==> src/rtl/conv_acc_quant_pkg.sv <==
// conv_acc_quant_pkg
// Shared definitions for the conv accumulate/quantise output stage:
//   - frac_shift_w : width of the runtime right-shift control
//   - quant_w      : working width of the round/shift/saturate helper
//   - quant_t      : helper result (clamped value plus saturation flag)
//   - round_shift_sat() : round-half-up, arithmetic shift right, clamp
package conv_acc_quant_pkg;

    localparam int unsigned FRAC_SHIFT_W = 6;

    // Accumulator values are sign-extended to this width before quantising,
    // so any acc_width up to 63 is handled by the one helper.
    localparam int unsigned QUANT_W = 64;

    typedef struct packed {
        logic                      sat;
        logic signed [QUANT_W-1:0] data;
    } quant_t;

    // Rounds half up by 2^(shift-1), shifts right arithmetically and clamps
    // into a signed out_w-bit range. One guard bit above the sign-extended
    // input keeps the rounding add from overflowing.
    function automatic quant_t round_shift_sat(
        input logic signed [QUANT_W-1:0]      acc,
        input logic        [FRAC_SHIFT_W-1:0] shift,
        input int unsigned                    out_w
    );
        logic signed [QUANT_W:0] one;
        logic signed [QUANT_W:0] wide;
        logic signed [QUANT_W:0] rnd;
        logic signed [QUANT_W:0] shifted;
        logic signed [QUANT_W:0] max_v;
        logic signed [QUANT_W:0] min_v;
        quant_t                  res;

        one     = {{QUANT_W{1'b0}}, 1'b1};
        wide    = {acc[QUANT_W-1], acc};
        rnd     = (shift != '0) ? (one <<< (shift - 6'd1)) : '0;
        shifted = (wide + rnd) >>> shift;
        max_v   = (one <<< (out_w - 1)) - one;
        min_v   = -max_v - one;

        if (shifted > max_v) begin
            res.sat  = 1'b1;
            res.data = max_v[QUANT_W-1:0];
        end else if (shifted < min_v) begin
            res.sat  = 1'b1;
            res.data = min_v[QUANT_W-1:0];
        end else begin
            res.sat  = 1'b0;
            res.data = shifted[QUANT_W-1:0];
        end
        return res;
    endfunction

endpackage

==> src/rtl/conv_acc_quant_acc_out_fifo.sv <==
// acc_out_fifo
// Synchronous first-word-fall-through FIFO used as the result buffer of conv
// output stages. The head entry is always visible on rd_data while rd_valid.
// Ports:
//   clk, rst       : clock, asynchronous active-high reset (empties FIFO)
//   wr_en, wr_data : push; caller guarantees space unless popping this cycle
//   rd_valid       : FIFO not empty
//   rd_ready       : pop the head when rd_valid && rd_ready
//   rd_data        : head entry
//   count          : current number of stored entries
module acc_out_fifo
    import conv_acc_quant_pkg::*;
#(
    parameter int unsigned width = 17,
    parameter int unsigned depth = 4
) (
    input  logic                   clk,
    input  logic                   rst,
    input  logic                   wr_en,
    input  logic [width-1:0]       wr_data,
    output logic                   rd_valid,
    input  logic                   rd_ready,
    output logic [width-1:0]       rd_data,
    output logic [$clog2(depth):0] count
);

    localparam int unsigned AW = $clog2(depth);

    logic [width-1:0] mem_q [depth];
    logic [width-1:0] mem_d [depth];
    logic [AW-1:0]    wr_ptr_q, wr_ptr_d;
    logic [AW-1:0]    rd_ptr_q, rd_ptr_d;
    logic [AW:0]      count_q, count_d;
    logic             pop;

    assign rd_valid = (count_q != '0);
    assign rd_data  = mem_q[rd_ptr_q];
    assign count    = count_q;
    assign pop      = rd_valid && rd_ready;

    // A push into a full FIFO together with a pop overwrites the slot being
    // read; the head was already presented combinationally this cycle.
    always_comb begin
        mem_d    = mem_q;
        wr_ptr_d = wr_ptr_q;
        rd_ptr_d = rd_ptr_q;
        count_d  = count_q;
        if (wr_en) begin
            mem_d[wr_ptr_q] = wr_data;
            wr_ptr_d        = wr_ptr_q + 1'b1;
        end
        if (pop) begin
            rd_ptr_d = rd_ptr_q + 1'b1;
        end
        if (wr_en && !pop) begin
            count_d = count_q + 1'b1;
        end else if (!wr_en && pop) begin
            count_d = count_q - 1'b1;
        end
    end

    always_ff @(posedge clk or posedge rst) begin
        if (rst) begin
            mem_q    <= '{default: '0};
            wr_ptr_q <= '0;
            rd_ptr_q <= '0;
            count_q  <= '0;
        end else begin
            mem_q    <= mem_d;
            wr_ptr_q <= wr_ptr_d;
            rd_ptr_q <= rd_ptr_d;
            count_q  <= count_d;
        end
    end

endmodule

==> src/rtl/conv_acc_quant.sv <==
// conv_acc_quant
// Accumulates signed products over a kernel window (in_first..in_last),
// round/shift/saturates the window sum to out_width bits and buffers the
// result in a FWFT FIFO toward the feature-map writer.
// Ports:
//   clk, rst                       : clock, asynchronous active-high reset
//   frac_shift                     : right-shift amount, static while busy
//   in_valid/in_ready              : product beat handshake
//   in_prod, in_first, in_last     : signed product and group delimiters
//   out_valid/out_ready            : result handshake (FIFO head)
//   out_data, out_sat              : quantised result and its saturation flag
// Handshake: a transfer happens on any edge where valid && ready; valid
// holders keep their payload stable until that edge.
module conv_acc_quant
    import conv_acc_quant_pkg::*;
#(
    parameter int unsigned prod_width = 32,
    parameter int unsigned acc_width  = 40,
    parameter int unsigned out_width  = 16,
    parameter int unsigned fifo_depth = 4
) (
    input  logic                    clk,
    input  logic                    rst,
    input  logic [FRAC_SHIFT_W-1:0] frac_shift,
    input  logic                    in_valid,
    output logic                    in_ready,
    input  logic [prod_width-1:0]   in_prod,
    input  logic                    in_first,
    input  logic                    in_last,
    output logic                    out_valid,
    input  logic                    out_ready,
    output logic [out_width-1:0]    out_data,
    output logic                    out_sat
);

    localparam int unsigned CW = $clog2(fifo_depth);

    logic [acc_width-1:0] acc_q, acc_d;
    logic [acc_width-1:0] done_q, done_d;
    logic                 done_valid_q, done_valid_d;

    logic [acc_width-1:0] prod_sext;
    logic [acc_width-1:0] acc_next;
    logic                 accept;
    quant_t               quant_res;
    logic                 quant_unused;
    logic [out_width:0]   fifo_wdata;
    logic [out_width:0]   fifo_rdata;
    logic [CW:0]          fifo_count;
    logic [CW:0]          occupancy;

    assign prod_sext = acc_width'(signed'(in_prod));
    assign acc_next  = in_first ? prod_sext : (acc_q + prod_sext);

    // The pending done result counts against FIFO space, so whatever sits in
    // the done register always has a slot on the following edge.
    assign occupancy = fifo_count + {{CW{1'b0}}, done_valid_q};
    assign in_ready  = (occupancy < (CW+1)'(fifo_depth));
    assign accept    = in_valid && in_ready;

    always_comb begin
        acc_d        = acc_q;
        done_d       = done_q;
        done_valid_d = 1'b0;
        if (accept) begin
            if (in_last) begin
                done_d       = acc_next;
                done_valid_d = 1'b1;
                acc_d        = '0;
            end else begin
                acc_d = acc_next;
            end
        end
    end

    always_ff @(posedge clk or posedge rst) begin
        if (rst) begin
            acc_q        <= '0;
            done_q       <= '0;
            done_valid_q <= 1'b0;
        end else begin
            acc_q        <= acc_d;
            done_q       <= done_d;
            done_valid_q <= done_valid_d;
        end
    end

    assign quant_res = round_shift_sat(QUANT_W'(signed'(done_q)), frac_shift,
                                       out_width);
    // After clamping the bits above out_width are only sign copies.
    assign quant_unused = ^quant_res.data[QUANT_W-1:out_width];
    assign fifo_wdata   = {quant_res.sat, quant_res.data[out_width-1:0]};

    acc_out_fifo #(
        .width (out_width + 1),
        .depth (fifo_depth)
    ) u_fifo (
        .clk      (clk),
        .rst      (rst),
        .wr_en    (done_valid_q),
        .wr_data  (fifo_wdata),
        .rd_valid (out_valid),
        .rd_ready (out_ready),
        .rd_data  (fifo_rdata),
        .count    (fifo_count)
    );

    assign out_sat  = fifo_rdata[out_width];
    assign out_data = fifo_rdata[out_width-1:0];

endmodule

==> config.mk <==
export PLATFORM = asap7
export DESIGN_NAME = conv_acc_quant
export DESIGN_NICKNAME = d
export VERILOG_FILES = /design/src/rtl/conv_acc_quant_pkg.sv /design/src/rtl/conv_acc_quant_acc_out_fifo.sv /design/src/rtl/conv_acc_quant.sv
export SDC_FILE = /design/constraint.sdc
export NUM_CORES = 1
export LEC_CHECK = 0
export ABC_AREA = 1
export BUFFER_PORTS_ARGS = -buffer_cell BUFx2_ASAP7_75t_R
export CAP_MARGIN = 20
export CELL_PAD_IN_SITES_DETAIL_PLACEMENT = 0
export CELL_PAD_IN_SITES_GLOBAL_PLACEMENT = 1
export CORE_MARGIN = 1
export CORE_UTILIZATION = 54
export CORNER = WC
export DETAILED_ROUTE_END_ITERATION = 10
export GPL_ROUTABILITY_DRIVEN = 0
export PLACE_DENSITY = 0.93
export SETUP_SLACK_MARGIN = 15.0
export SYNTH_ARGS = -nofsm -noshare
export SYNTH_HDL_FRONTEND = slang
export SYNTH_SLANG_ARGS = --single-unit
==> constraint.sdc <==
# times in ps, capacitances in fF
create_clock -name clk -period 1817 [get_ports clk]
set_input_delay 0 -clock clk [delete_from_list [all_inputs] [get_ports clk]]
set_output_delay 0 -clock clk [all_outputs]
set_load 10 [all_outputs]
==> results of run 1 <==
-- area by class of cell --
| class | instances | area [sq um] |
|---|---|---|
| flip-flops and latches | 156 | 59.1 |
| tie cells | 156 | 6.82 |
| multi-input cells | 2228 | 237 |
| repair buffers | 174 | 13.0 |
| fillers | 3205 | 248 |
| clock buffers | 18 | 5.51 |
| well taps | 180 | 5.25 |
| inverters | 438 | 19.8 |
| clock inverters | 14 | 1.95 |
-- sequential cells by signal, summed over array words and instances (netlist names) --
| register | cells |
|---|---|
| u_fifo.wr_ptr_q | 2 |
| u_fifo.mem_q | 68 |
| u_fifo.rd_ptr_q | 2 |
| acc_q | 40 |
| done_q | 40 |
| u_fifo.count | 3 |
| done_valid_q | 1 |
-- worst paths after layout --
path,endpoint,slack (ps),depth (start not counted)
max,u_fifo.mem_q[50],484,30
min,done_q[22],1,5
max reg2reg,u_fifo.mem_q[50],552,27
min reg2reg,acc_q[39],90,1
max in group asynchronous,done_q[31],1480,9
min in group asynchronous,u_fifo.mem_q[6],31,7
-- layer usage --
layer  track usage  share of wire  vias up
M6               0              0        4
M7               0        0.00035        -
M5          0.0294          0.030        4
M1               -              -     9977
M4          0.0346           0.11      176
M3           0.305           0.52     1918
M2           0.322           0.34    14800
-- per-stage QoR --
step	hold WS (ps)	cell area, sq um
floorplan	17.8	333
global placement	56.2	334
detailed placement	57.5	334
CTS	1.52	346
global route	0.134	348
finish	0.959	348
-- worst max-delay path: cells and delay by family --
kind            cells  cell delay, ps
compound gates      9             282
buf+inv             6             287
simple gates       14             685
xor+xnor            1             117
-- Yosys cell counts, types with 3 or more instances --
cell         number  area (sq um)
INVx1           415          18.2
AOI21x1         403          47.0
NOR2x1          358          31.3
OAI21x1         304          35.5
AO21x1          269          23.5
NAND2x1         243          21.3
AND2x2          167          14.6
DFFASRHQNx1     156          59.1
BUFx2            94          6.85
AND3x1           79          6.91
XOR2x2           70          11.2
OA21x2           57          5.82
XNOR2x2          43          6.90
NAND3x1          42          6.74
AO22x1           36          4.72
OR3x1            24          2.10
NOR3x1           23          3.69
NOR2x2           19          2.77
INVx2            18          1.05
NAND2x2          18          2.62
OAI22x1          12          1.75
BUFx3            11         0.962
BUFx6f           11          1.60
AO221x1          10          1.46
AND4x1            8         0.816
OA211x2           8         0.933
AND2x4            6         0.875
BUFx5             5         0.583
MAJx2             5         0.656
AND5x1            4         0.467
BUFx4             4         0.408
OR2x2             4         0.350
AOI22x1           3         0.437
INVx3             3         0.219
-- power groups by stage --
| stage | registers [W] | clock network, W | logic (W) |
|---|---|---|---|
| 2_1_floorplan | 0.000163 | 0 | 0.000503 |
| 3_3_place_gp | 0.000168 | 0 | 0.000564 |
| 3_5_place_dp | 0.000169 | 0 | 0.000570 |
| 4_1_cts | 0.000168 | 0.0000958 | 0.000574 |
| 5_1_grt | 0.000170 | 0.0000991 | 0.000602 |
| 6_report | 0.000168 | 0.0000956 | 0.000580 |
-- cells by family (layout without fill, tap and decap cells) --
kind of cell	after synthesis	count (layout)	synth area share
AOI/OAI and AO/OA	1106	1106	0.373
and+or+nand+nor	1002	1002	0.293
buffers and inverters	566	644	0.0939
DFF	156	156	0.181
xor gates and xnor gates	113	113	0.0555
adders and majority gates	7	7	0.00326
other	1	156	0.000134
==> impl_results.md, run 1 <==
* Setup Skew at 29.1 ps
* M3 routed WL at between 4000 and 5000 um
* Setup TNS at 0 ps
* Critical Path Max Stage Delay at 120 ps
* Post-synth top flop: DFFASRHQNx1
* Switch Pwr at 0.000417 W
* DRT Wirelength at between 8000 and 9000 um
* Switching Share at 0.495
* Clock tree from TritonCTS: done
* Crit end category: register
* Logic gate share of total power at 0.688
* Ys Warns at 1
* Initial core utilization at 0.548
* Int Power at roughly 0.00042 W
* Crit path launch: frac_shift[2]
* Root Driver: BUFx8
* M2 wire length at approximately 2900 um
* Sequential share of the synthesized area at 0.181
* Drc violations at 0
* TritonCTS buffer count at 17
* Most frequent cells in the layout: INVx1, AOI21x1, NOR2x1, OAI21x1, AO21x1
* Worst-Skew Late Latency at 131 ps
* WP data required at 1889 ps
* Post-route ant nets at 0
* Slowest stage cell, crit path: NOR2x2
* Hold_sp: in_prod[22]
* Yosys reg bits at 156
* Die area at 707 sq um
* Drt initial violations at about 500
* Area delta synth->final at 6.62%
* Max Cap Viol at 0
* FF-to-FF Start: done_q[39]
* Pins Over Slew Limit at 0
* Post-CTS Hold Buffers at 61
* Layout cell share with drive strength beyond 1 at 0.200
* Mapped cell area at 326 sq um
* Reg clk slew, reported paths at 20 ps
* Slew margin rel. at 0.105
* Non-Filler Instances at around 3400
* Final Worst Setup Slack at about 480 ps
* Post-placement cell count at 3249
* RSZ-0062 raised after global routing: false
* Cell Rows at 90
* Detail Route M4 WL at just under 1000 um
* Via count at ~27000
* Port bufs at 62
* Setup violators final at 0
* Final Util at 0.584
* Clock H-tree levels at 4
* Pre-Repair DR Iteration Count at 4
* IO Pins at 63
* Pwr Density at 2420 nW/um^2
* Most common cell after layout, fill and taps aside: INVx1
* Crit path time final at about 1300 ps
* Ant. Diodes at 0
* First-pass GRT wire length at about 13000 um
* Arr. time, crit path at around 1400 ps
* Nets at about 3200
* Largest net degree at the start of global routing at 77
* CP Launch Type: input port
* Pre-CTS WS at ~400 ps
* Chip Height at around 27 um
* Syn Inst Count at 2951
* GR Overflow Total at 0
* Netlist cell types at between 40 and 50
* Final HPWL DP at about 7000 um
* CORE AREA at around 600 sq um
* Postcts setup bufs at 0
* Die Width at around 27 um
* Tcrit/Tclk final at 0.734
* Worst min path class: in -> reg
* Mapped Avg Cell Area at ~0.11 sq um
* Fmax at ~750 MHz
* Clk pwr share at 0.113
* Worst Tran Pin Value at 286 ps
* Final hold viol count at 0
* Outcome: finished clean
* LEAKAGE at approximately 3600 nW
* Vias in the first global route at between 20000 and 25000
* Peak supply drop at roughly 1.2 mV
* Vias per inst at between 7 and 8
* Gr usage total at 0.143
* Critical Path Fanout Max at 26
* Worst Setup Path Type: in -> reg
* Post-synthesis async set-or-reset flop share at 1.00
* Clock Sinks at about 160
* Pwr Total at around 0.00084 W
* Wire per inst at 2.52 um
* Clk buf depth at 2
* Reg power frac at 0.199
No activity file was read; power rests on OpenSTA's default activity.
==> run 2, diff against run 1 <==
- CORE_UTILIZATION: 54 -> 50
- PLACE_DENSITY: 0.93 -> 0.87
- clock period: 1817 -> 1266 ps (I/O delays scaled with it)
==> run 2 against run 1 <==
  * Count of clock-buffer cells in the layout fell by 1
  * Highest routed layer is now M5
  * Hold slack improved by 2.8 ps
  * Sequential share of layout area fell by 0.14 points
  * Register-to-register slack got worse by 420 ps
  * Global-route usage fell by 0.63 points
  * Clock power rose by 49%
  * First-iteration DRC count rose by 13%
  * Critical path depth fell by 1
==> impl_results.md, run 2 (synthesis results as in run 1) <==
* Pwr Density at around 3500 nW/um^2
* Ant. Diodes at 0
* M3 routed WL at between 4000 and 5000 um
* Root Driver: BUFx8
* Chip Height at approximately 28 um
* Final Util at 0.543
* CORE AREA at ~650 sq um
* Port bufs at between 60 and 70
* Min-Delay Path Depth at 4
* Drc violations at 0
* DRT Wirelength at around 8700 um
* Worst-Skew Late Latency at roughly 120 ps
* Wire per inst at between 2 and 3 um
* Clock tree from TritonCTS: done
* LEAKAGE at around 3600 nW
* Crit path time final at roughly 1100 ps
* Slew margin rel. at 0.0857
* Detail Route M4 WL at 904 um
* Vias in the first global route at around 24000
* Worst min path class: in -> reg
* Arr. time, crit path at roughly 1200 ps
* First-pass GRT wire length at around 13000 um
* Clock Sinks at 156
* Crit end category: register
* Critical Path Fanout Max at 16
* GR Overflow Total at 0
* Setup violators final at 0
* Clk buf depth at 2
* Postcts setup bufs at 0
* Worst reg-to-reg path cell count at 26
* Critical Path Max Stage Delay at 72 ps
* Most common cell after layout, fill and taps aside: INVx1
* Outcome: finished clean
* Biggest register: u_fifo.mem_q
* Nets at 3204
* Area delta synth->final at 7.50%
* Setup Skew at about 14 ps
* Setup TNS at 0 ps
* Top flop regs: u_fifo.mem_q x68, acc_q x40, done_q x40
* Max Cap Viol at 0
* WP data required at between 1000 and 1500 ps
* Final HPWL DP at 7280 um
* IO Pins at between 60 and 70
* Largest net degree at the start of global routing at 76
* Pins Over Slew Limit at 0
* Vias per inst at 7.74
* Final hold viol count at 0
* Pre-Repair DR Iteration Count at 4
* Max reg flops at 68
* Drt initial violations at 569
* Die Width at roughly 28 um
* RSZ-0062 raised after global routing: false
* Cell Rows at between 90 and 100
* Post-route ant nets at 0
* TritonCTS buffer count at 17
* R2r setup slk at ~130 ps
* Tcrit/Tclk final at 0.898
* CP Launch Type: input port
* Worst path most repeated cell: AOI21x1
* Fmax at about 880 MHz
* Worst Setup Path Type: in -> reg
* Layout cell share with drive strength beyond 1 at 0.196
* Die area at 759 sq um
* Reg clk slew, reported paths at approximately 21 ps
* Slowest stage cell, crit path: AND3x1
* Most frequent cells in the layout: INVx1, AOI21x1, NOR2x1, OAI21x1, AO21x1
* Gr usage total at 0.137
* Initial core utilization at 0.505
* Peak supply drop at 2.07 mV
* Clock H-tree levels at 4
* Worst Tran Pin Value at 293 ps
* Via count at about 26000
* M2 wire length at ~3000 um
[run 2: cell types whose count changed in the layout (fill, tap and decap cells not counted), moves of 2 or more]
cell	delta
BUFx2	-24
BUFx5	+9
CKINVDCx6p67	+5
CKINVDCx10	+3
BUFx3	+2
INVx6	-2
INVx8	-2
[run 2: final cells by class]
cell class | instances | area [sq um]
Tap cell | 236 | 6.88
Sequential cell | 156 | 59.1
Inverter | 438 | 19.8
Tie cell | 156 | 6.82
Clock buffer | 17 | 5.31
Multi-Input combinational cell | 2228 | 237
Fill cell | 3453 | 296
Clock inverter | 15 | 3.97
Timing Repair Buffer | 161 | 12.4
[run 2: path summary, 6_finish.rpt]
check,from,end
max in group asynchronous,rst,acc_q[8]
hold reg to reg,acc_q[39],acc_q[39]
setup / recovery,frac_shift[0],u_fifo.mem_q[16]
min in group asynchronous,rst,u_fifo.count[2]
setup reg to reg,done_q[0],u_fifo.mem_q[16]
hold / removal,in_last,done_valid_q
[run 2: per-layer routing]
metal,vias to the layer above,GRT usage,part of all wire
M7,-,0,0
M5,0,0.0230,0.025
M6,0,0,0
M2,14500,0.302,0.34
M4,170,0.0292,0.10
M1,9951,-,-
M3,1736,0.305,0.53
[run 2: stage by stage]
| step | std cells | area, sq um | total power, W | setup WS [ps] | hold WS, ps |
|---|---|---|---|---|---|
| 2_1_floorplan | 3106 | 333 | 0.000955 | 225 | 17.8 |
| 3_3_place_gp | 3318 | 337 | 0.00106 | 51.4 | 49.8 |
| 3_5_place_dp | 3318 | 337 | 0.00106 | 51.2 | 50.6 |
| 4_1_cts | 3407 | 351 | 0.00121 | 156 | 0.454 |
| 5_1_grt | 3407 | 351 | 0.00126 | 99.2 | 2.31 |
| 6_report | 3407 | 351 | 0.00122 | 130 | 3.77 |
[run 2: worst max-delay path: cells and delay by family]
kind            cells  cell delay (ps)
simple gates       11              535
compound gates     11              372
buf+inv             7              276
[run 2: repair_timing]
| item | CTS | global route |
|---|---|---|
| hold buffers | 57 | 0 |
| hold endpoints to repair | 128 | 0 |
| setup endpoints to repair | 0 | 0 |
[run 2: report_power, final]
part	internal, W	leakage (nW)	switching [W]
Sequential	0.000194	384	0.0000460
Combinational	0.000332	3020	0.000499
Clock	0.0000793	153	0.0000624
Total	0.000606	3560	0.000607
==> run 3, diff against run 2 <==
- ABC_AREA: 1 -> default
- CORE_UTILIZATION: 50 -> 51
- PLACE_DENSITY: 0.87 -> 0.88
==> run 3 against run 2 <==
  * Clock power barely moved
  * First-iteration DRC count rose by 62%
  * Clock skew rose by 4.9 ps
  * Worst setup slack got worse by 63 ps
  * Sequential share of layout area fell by 0.39 points
  * Sequential cell count did not move
  * Critical path type is now reg -> reg
  * Sequential power barely moved
==> impl_results.md, run 3 <==
* GR Overflow Total at 0
* WP data required at between 1000 and 1500 ps
* Detail Route M4 WL at approximately 1400 um
* Drc violations at 0
* RSZ-0062 raised after global routing: false
* Worst min path class: in -> reg
* Layout cell share with drive strength beyond 1 at 0.368
* Peak supply drop at around 1.9 mV
* LEAKAGE at ~3700 nW
* Clock tree from TritonCTS: done
* Int Power at about 0.00062 W
* Area delta synth->final at 6.65%
* Switching Share at 0.458
* Fillers at 3426
* Clk buf depth at 2
* Fmax at ~830 MHz
* CP cell instances: INVx1 -> OR3x1 -> AO21x1 -> AO22x1 -> OR5x1 -> AO21x1 -> AND2x2 -> AO221x1 -> OR3x1 -> AND2x2 -> OR4x1 -> OA211x2 -> OA21x2 -> OR4x1 -> OR4x1 -> OA211x2 -> AO221x1
* Top post-synthesis cells by count: AO21x1, BUFx2, INVx1
* CP Launch Type: register
* Clk pwr share at 0.121
* Critical Path Max Stage Delay at around 150 ps
* Setup violators final at 0
* Pins Over Slew Limit at 0
* Hold_sp: in_prod[7]
* Max reg flops at between 60 and 70
* Drt initial violations at 919
* FF-to-FF Start: done_q[23]
* Switch Pwr at 0.000529 W
* Ys Warns at 1
* Most frequent cells in the layout: AO21x1, INVx1, BUFx2, NAND2x1, AND2x2
* Setup Skew at about 18 ps
* Wire per inst at between 3 and 4 um
* R2r setup slk at 67 ps
* M3 routed WL at 4940 um
* M2 wire length at approximately 3100 um
* Root Driver: BUFx8
* Clock H-tree levels at 4
* IO Pins at 63
* Post-route ant nets at 0
* Reg power frac at 0.208
* Crit path time final at ~1200 ps
* Sequential share of the synthesized area at 0.176
* Pwr Density at 3210 nW/um^2
* Mapped Avg Cell Area at approximately 0.12 sq um
* Worst Setup Path Type: reg -> reg
* Via count at roughly 30000
* Die area at 767 sq um
* Top flop regs: u_fifo.mem_q x68, acc_q x40, done_q x40
* TritonCTS buffer count at 17
* Pre-Repair DR Iteration Count at 6
* Vias per inst at 9.19
* Post-CTS Hold Buffers at 81
* Most common cell after layout, fill and taps aside: AO21x1
* WHS Endpoint: acc_q[7]
* Worst Tran Pin Value at ~270 ps
* Final HPWL DP at roughly 7500 um
* Cell Rows at 94
* CORE AREA at between 600 and 700 sq um
* Worst path most repeated cell: OR4x1
* Clock Sinks at 156
* Gr usage total at 0.151
* Crit end category: register
* Min-Delay Path Depth at 6
* Synth area leaders: DFFASRHQNx1, XNOR2x2, AO21x1
* Mapped cell area at about 340 sq um
* Chip Height at around 28 um
* Arr. time, crit path at around 1300 ps
* Slew margin rel. at 0.150
* Post-synth top flop: DFFASRHQNx1
* Max Cap Viol at 0
* Share of the synthesized area in the top cell type at 0.176
* First-pass GRT wire length at 14600 um
* Slowest stage cell, crit path: DFFASRHQNx1
* Biggest register: u_fifo.mem_q
* Outcome: finished clean
* Most frequent cell after synthesis: AO21x1
* Postcts setup bufs at 0
* DRT Wirelength at between 9000 and 10000 um
* Netlist cell types at between 40 and 50
* Initial core utilization at 0.518
* Nets at between 3000 and 4000
* Worst-Skew Late Latency at 128 ps
* Ant. Diodes at 0
* Final Util at 0.552
* Vias in the first global route at between 20000 and 30000
* Post-synthesis async set-or-reset flop share at 1.00
* Largest net degree at the start of global routing at 71
* Die Width at 27.7 um
* Worst reg-to-reg path cell count at 17
* Tcrit/Tclk final at 0.947
* Final hold viol count at 0
* Yosys reg bits at around 160
* Reg clk slew, reported paths at 22 ps
* Reg2Reg Capture Point: u_fifo.mem_q[12]
* Syn Inst Count at about 2900
* Critical Path Fanout Max at 14
* Setup TNS at 0 ps
* Logic gate share of total power at 0.671
* Yosys top cell by area: DFFASRHQNx1
* Port bufs at 62
-- run 3: changes by cell type after synthesis, sizes merged, moves of 63 or more --
cell   delta
NAND2    -63
NOR2    -238
INV     -229
AOI21   -340
OR2      +93
XNOR2   +108
BUF      +96
OR4      +80
OA21    +104
OA211   +107
AO221    +77
OAI21   -255
OR3     +117
-- run 3: routing by layer --
| metal | track usage | up-vias | part of all wire |
|---|---|---|---|
| M2 | 0.328 | 16200 | 0.32 |
| M5 | 0.0437 | 12 | 0.043 |
| M1 | - | 10700 | - |
| M4 | 0.0413 | 333 | 0.14 |
| M6 | 0.000889 | 4 | 0.0014 |
| M7 | 0.00146 | - | 0.0010 |
| M3 | 0.317 | 2864 | 0.50 |
-- run 3: cell families (layout without fill, tap and decap cells) --
kind of cell / after synthesis / in the layout / share of synthesized area
compound gates: 963 / 963 / 0.352
buf+inv: 433 / 467 / 0.0772
other cells: 1 / 156 / 0.000130
fa+ha+maj: 26 / 26 / 0.0106
simple gates: 1113 / 1113 / 0.308
xor+xnor: 161 / 161 / 0.0767
flops: 156 / 156 / 0.176
-- run 3: how the worst max path moves through the flow --
| stage | slack (ps) | depth (start not counted) | end | from |
|---|---|---|---|---|
| 4_1_cts | 88 | 19 | u_fifo.mem_q[37] | done_q[0] |
| 3_3_place_gp | 55 | 20 | u_fifo.mem_q[28] | frac_shift[3] |
| 5_1_grt | 46 | 17 | u_fifo.mem_q[29] | done_q[23] |
| 6_report | 67 | 17 | u_fifo.mem_q[12] | done_q[23] |
| 2_1_floorplan | 155 | 23 | u_fifo.mem_q[26] | frac_shift[1] |
| 3_5_place_dp | 42 | 20 | u_fifo.mem_q[31] | frac_shift[1] |
-- run 3: cell type report --
| type | count | area (sq um) | area share |
|---|---|---|---|
| well taps | 236 | 6.88 | 0.0192 |
| inverters | 209 | 9.36 | 0.0260 |
| tie cells | 156 | 6.82 | 0.0190 |
| repair buffers | 226 | 17.5 | 0.0487 |
| clock inverters | 14 | 2.39 | 0.00665 |
| flip-flops and latches | 156 | 59.1 | 0.165 |
| clock buffers | 18 | 5.51 | 0.0153 |
| multi-input cells | 2263 | 252 | 0.701 |
-- run 3: worst max-delay path, delay by kind of cell (launching register included) --
kind | cells | cell delay, ps
AO/OA/AOI/OAI | 8 | 480
AND/OR/NAND/NOR | 8 | 477
flip-flops | 1 | 146
buffers and inverters | 1 | 64
-- run 3: power groups by stage --
stage,clock network [W],registers (W),logic [W]
floorplan,0,0.000218,0.000679
global placement,0,0.000240,0.000750
detailed placement,0,0.000241,0.000757
CTS,0.000141,0.000239,0.000765
global route,0.000145,0.000243,0.000801
finish,0.000140,0.000240,0.000775
-- run 3: stage by stage --
step	setup slack [ps]	cell area, sq um	hold slack [ps]	power [W]	cells
6_report	66.9	359	2.28	0.00116	3278
5_1_grt	45.5	359	1.54	0.00119	3278
4_1_cts	87.7	359	1.19	0.00115	3277
3_5_place_dp	42.2	345	56.3	0.000998	3164
3_3_place_gp	54.7	345	56.3	0.000990	3164
2_1_floorplan	155	344	26.5	0.000897	3008
